===== src/rtl/command_issuer.sv =====
// command_issuer: sends one opcode/argument byte to the UART transmitter and
// collects the optional reply byte from the receiver, flagging a timeout if none arrives.
module command_issuer #(
    parameter int unsigned RSP_TIMEOUT  = 100000000,
    parameter int unsigned TRIG_TIMEOUT = 1000000000,
    parameter int          CNT_W        = 32
) (
    input  logic       clk,
    input  logic       reset_b,
    input  logic       req_valid,
    output logic       req_ready,
    input  logic [3:0] req_opcode,
    input  logic [3:0] req_arg,
    output logic [7:0] tx_data,
    output logic       tx_write_en,
    input  logic       tx_ready,
    input  logic [7:0] rx_data,
    input  logic       rx_ready,
    output logic       rsp_valid,
    output logic [7:0] rsp_data,
    output logic       rsp_timeout,
    output logic       rx_stray,
    output logic       busy,
    output logic [2:0] state_debug
);
    typedef enum logic [2:0] {
        IDLE     = 3'd0,
        SEND     = 3'd1,
        WAIT_RSP = 3'd2,
        DONE     = 3'd3,
        DONE_TO  = 3'd4
    } state_t;

    state_t           r_state, w_next;
    logic [7:0]       r_tx_data, r_rsp_data;
    logic             r_expects, r_rx_stray;
    logic [CNT_W-1:0] r_cnt, r_limit;
    logic             w_accept, w_timeout;

    assign w_accept  = req_valid && r_state == IDLE;
    assign w_timeout = r_cnt == r_limit - CNT_W'(1);

    always_ff @(posedge clk or negedge reset_b) begin
        if (!reset_b)
            r_state <= IDLE;
        else
            r_state <= w_next;
    end

    always_comb begin
        w_next = r_state;
        case (r_state)
            IDLE:     if (req_valid) w_next = SEND;
            SEND:     if (tx_ready) w_next = r_expects ? WAIT_RSP : DONE;
            WAIT_RSP: w_next = rx_ready ? DONE : (w_timeout ? DONE_TO : WAIT_RSP);
            default:  w_next = IDLE;
        endcase
    end

    always_ff @(posedge clk or negedge reset_b) begin
        if (!reset_b) begin
            r_tx_data  <= 8'h00;
            r_rsp_data <= 8'h00;
            r_expects  <= 1'b0;
            r_rx_stray <= 1'b0;
            r_cnt      <= '0;
            r_limit    <= '0;
        end else begin
            r_rx_stray <= rx_ready && r_state != WAIT_RSP;
            if (w_accept) begin
                r_tx_data <= {req_opcode, req_arg};
                r_expects <= req_opcode == 4'h4 || req_opcode == 4'hd;
                r_limit   <= req_opcode == 4'hd ? CNT_W'(TRIG_TIMEOUT) : CNT_W'(RSP_TIMEOUT);
            end
            if (r_state == SEND)
                r_cnt <= '0;
            else if (r_state == WAIT_RSP)
                r_cnt <= r_cnt + CNT_W'(1);
            // Fire-and-forget and timed-out completions report an empty reply.
            if (r_state == SEND && tx_ready && !r_expects)
                r_rsp_data <= 8'h00;
            else if (r_state == WAIT_RSP)
                r_rsp_data <= rx_ready ? rx_data : (w_timeout ? 8'h00 : r_rsp_data);
        end
    end

    assign req_ready   = r_state == IDLE;
    assign busy        = r_state != IDLE;
    assign tx_data     = r_tx_data;
    assign tx_write_en = r_state == SEND;
    assign rsp_valid   = r_state == DONE || r_state == DONE_TO;
    assign rsp_timeout = r_state == DONE_TO;
    assign rsp_data    = r_rsp_data;
    assign rx_stray    = r_rx_stray;
    assign state_debug = r_state;
endmodule


===== config.mk =====
export PLATFORM = asap7
export DESIGN_NAME = command_issuer
export DESIGN_NICKNAME = d
export VERILOG_FILES = /design/src/rtl/command_issuer.sv
export SDC_FILE = /design/constraint.sdc
export NUM_CORES = 1
export LEC_CHECK = 0
export BUFFER_PORTS_ARGS = -buffer_cell BUFx2_ASAP7_75t_R
export CAP_MARGIN = 20
export CORE_MARGIN = 1
export CORE_UTILIZATION = 55
export CORNER = BC
export DETAILED_ROUTE_END_ITERATION = 8
export PLACE_DENSITY = 0.88
export RECOVER_POWER = 100
export SLEW_MARGIN = 5
export SYNTH_ARGS = -nofsm -noshare
export SYNTH_HDL_FRONTEND = slang
export SYNTH_SLANG_ARGS = --single-unit

===== constraint.sdc =====
# times in ps, capacitances in fF
create_clock -name clk -period 295 [get_ports clk]
set_input_delay 88.5 -clock clk [delete_from_list [all_inputs] [get_ports clk]]
set_output_delay 88.5 -clock clk [all_outputs]
set_load 2 [all_outputs]

==> out/results.tsv <==
metric	value	unit
count leader, synth	INVx1	
M2 wire length	322	um
sw power	0.377	mW
CTS Sinks	56	
internal power	0.561	mW
largest net degree at the start of global routing	36	
Least-Margin Pin Slew	119	ps
layout cell share with drive strength beyond 1	0.241	
Mean Syn Cell Area	0.133	um^2
total negative slack	0	ps
hold buffer count at CTS	0	
Reg2Reg Setup Slack	34	ps
critical-path maximum fanout	13	
setup violators final	0	
Yosys Warn Count	1	
Post-synth top cells	INVx1 (62), DFFASRHQNx1 (56), AO21x1 (43)	
WP data required	207	ps
DP Cell Count	506	
Flop pwr share	0.365	
Worst EP arrival	194	ps
Cell Area, Synth	47.0	um^2
Total Nets Final	468	
DR WL M4	101	um
Comb power frac	0.467	
Slew HR	0.628	
Final min period	282	ps
Initial DRC Count	188	
sw frac	0.402	
Port-buffer cells	45	
core area	81.8	um^2
post-CTS sizing	0	
Die ar.	126	um^2
first-pass GRT wire length	1520	um
Reg clk slew, reported paths	40	ps
total CTS buffers	5	
TritonCTS clock tree	built	
Die H	11.2	um
total power	0.938	mW
Area Growth Syn to Fin	15.8	%
vias in the first global route	3372	
Max-Cap Viols	0	
Remaining DRCs	0	
Post-Layout Cell Count	514	
vias per cell	7.01	
gr usage total	0.0914	
Area contributors post-synth	DFFASRHQNx1 (45%), AO21x1 (8.0%), INVx1 (5.8%), AND3x1 (5.2%), OR3x1 (3.9%)	
endpoint class of the critical path	primary output	
post-synth top area share	0.452	
number of setup buffers added after CTS	0	
outcome	completed	
wire length on M3	462	um
Die X-Extent	11.2	um
post-route ant nets	0	
synth unique cells	33	
Tcrit/Tclk final	0.958	
sequential fraction of the synthesis area	0.452	
io pins	46	
worst setup path class	reg -> out	
power density over cell area	17200	nW/um^2
fraction of registers with async set/reset	1.00	
leading area contributor after synthesis	DFFASRHQNx1	
Final Max Tran Viols	0	
FMAX	3.54	GHz
Clock Skew	6.37	ps
GR Overflow Total	0	
RSZ-0062 raised after global routing	false	
drt first pass iters	4	
via count	3605	
Initial Utilization	0.575	
Synth Flop Type	DFFASRHQNx1	
VDD IR max	6.57	mV
final hold vios	0	
leak pwr	26.1	nW
Max clock buf depth	2	
Final HPWL DP	684	um
clock network power share	0.168	
Hold Crit Class	reg -> reg	
GP Congestion	0.551	
clock root buffer	BUFx2	
Seq cells post-synth	56	
htree depth	2	
cells after synthesis	353	
WL final	916	um
Filler cells	455	
number of antenna diodes	0	
Routed WL per cell	1.78	um
Startpoint Class	flop	
cell row count	33	
clock latency on the worst-skew pair	45	ps
## kinds of logic (layout without fill, tap and decap cells)
| kind of cell | count (synthesis) | count (layout) | share of synthesized area |
|---|---|---|---|
| AO/OA/AOI/OAI | 85 | 85 | 0.188 |
| flip-flops | 56 | 56 | 0.452 |
| AND/OR/NAND/NOR | 124 | 124 | 0.242 |
| buffers and inverters | 77 | 117 | 0.0828 |
| XOR/XNOR | 10 | 10 | 0.0344 |
| other | 1 | 56 | 0.000931 |
## placed cells by master, fill, tap and decap left out, types with 4 or more instances in the layout
master and count:
AND2x2 14, AND3x1 28, AND4x1 8, AO21x1 43, AO32x1 9, AOI21x1 6
BUFx2 52, DFFASRHQNx1 56, INVx1 62, NAND2x1 9, NOR2x1 10, OA211x2 7
OA21x2 6, OAI21x1 8, OR2x2 11, OR3x1 22, OR4x1 15, TIEHIx1 56
XNOR2x2 5, XOR2x2 4
## metrics by stage
stage / utilization / setup slack [ps] / cell area, um^2 / hold WS [ps]
6_report: 0.666 / 12.5 / 54.4 / 46.1
5_1_grt: 0.666 / 4.64 / 54.4 / 48.0
4_1_cts: 0.667 / 14.5 / 54.5 / 45.8
3_5_place_dp: 0.656 / 43.8 / 53.7 / 45.5
3_3_place_gp: 0.656 / 48.4 / 53.7 / 45.3
2_1_floorplan: - / 53.5 / 49.4 / 41.8
## metal layers
layer / global-route usage / share of wire / vias to the layer above
M2: 0.211 / 0.35 / 1952
M5: 0.0241 / 0.032 / 0
M4: 0.0184 / 0.11 / 33
M3: 0.192 / 0.50 / 278
M1: - / - / 1342
M6: 0 / 0 / 0
M7: 0 / 0 / -
## path summary, 6_finish.rpt
| check | start | end | cells past startpoint |
|---|---|---|---|
| hold / removal | r_cnt[16] | r_cnt[16] | 1 |
| min in group asynchronous | reset_b | r_cnt[18] | 1 |
| hold reg to reg | r_cnt[16] | r_cnt[16] | 1 |
| max in group asynchronous | reset_b | rsp_data[4] | 2 |
| setup reg to reg | r_cnt[5] | r_cnt[31] | 6 |
| setup / recovery | state_debug[1] | busy | 3 |
## flip-flops by register name (all words and copies together) (netlist names)
| name | cells |
|---|---|
| r_limit | 3 |
| state_debug | 3 |
| rsp_data | 8 |
| rx_stray | 1 |
| r_cnt | 32 |
| r_expects | 1 |
| tx_data | 8 |
## power groups by stage
stage / Clock, mW / Sequential [mW] / Combinational, mW
floorplan: 0 / 0.327 / 0.362
global placement: 0 / 0.348 / 0.433
global route: 0.165 / 0.346 / 0.461
detailed placement: 0 / 0.349 / 0.438
CTS: 0.157 / 0.342 / 0.440
finish: 0.158 / 0.342 / 0.438
## worst max-delay path, cell delays in order (launching register included)
cell and delay, ps:
DFFASRHQNx1 66, AND3x1 51, INVx1 10, BUFx2 17
## final cells by class
cell class                 count  area, um^2  area share
multi-input combinational    219        21.8       0.401
clock buffer                   7       0.773      0.0142
timing repair buffer          47        3.43      0.0629
inverter                      62        2.71      0.0498
tie                           56        2.45      0.0450
clock inverter                 1       0.102     0.00187
tap                           66        1.92      0.0354
sequential                    56        21.2       0.390
Note: power is estimated with default switching activity, not from simulation.
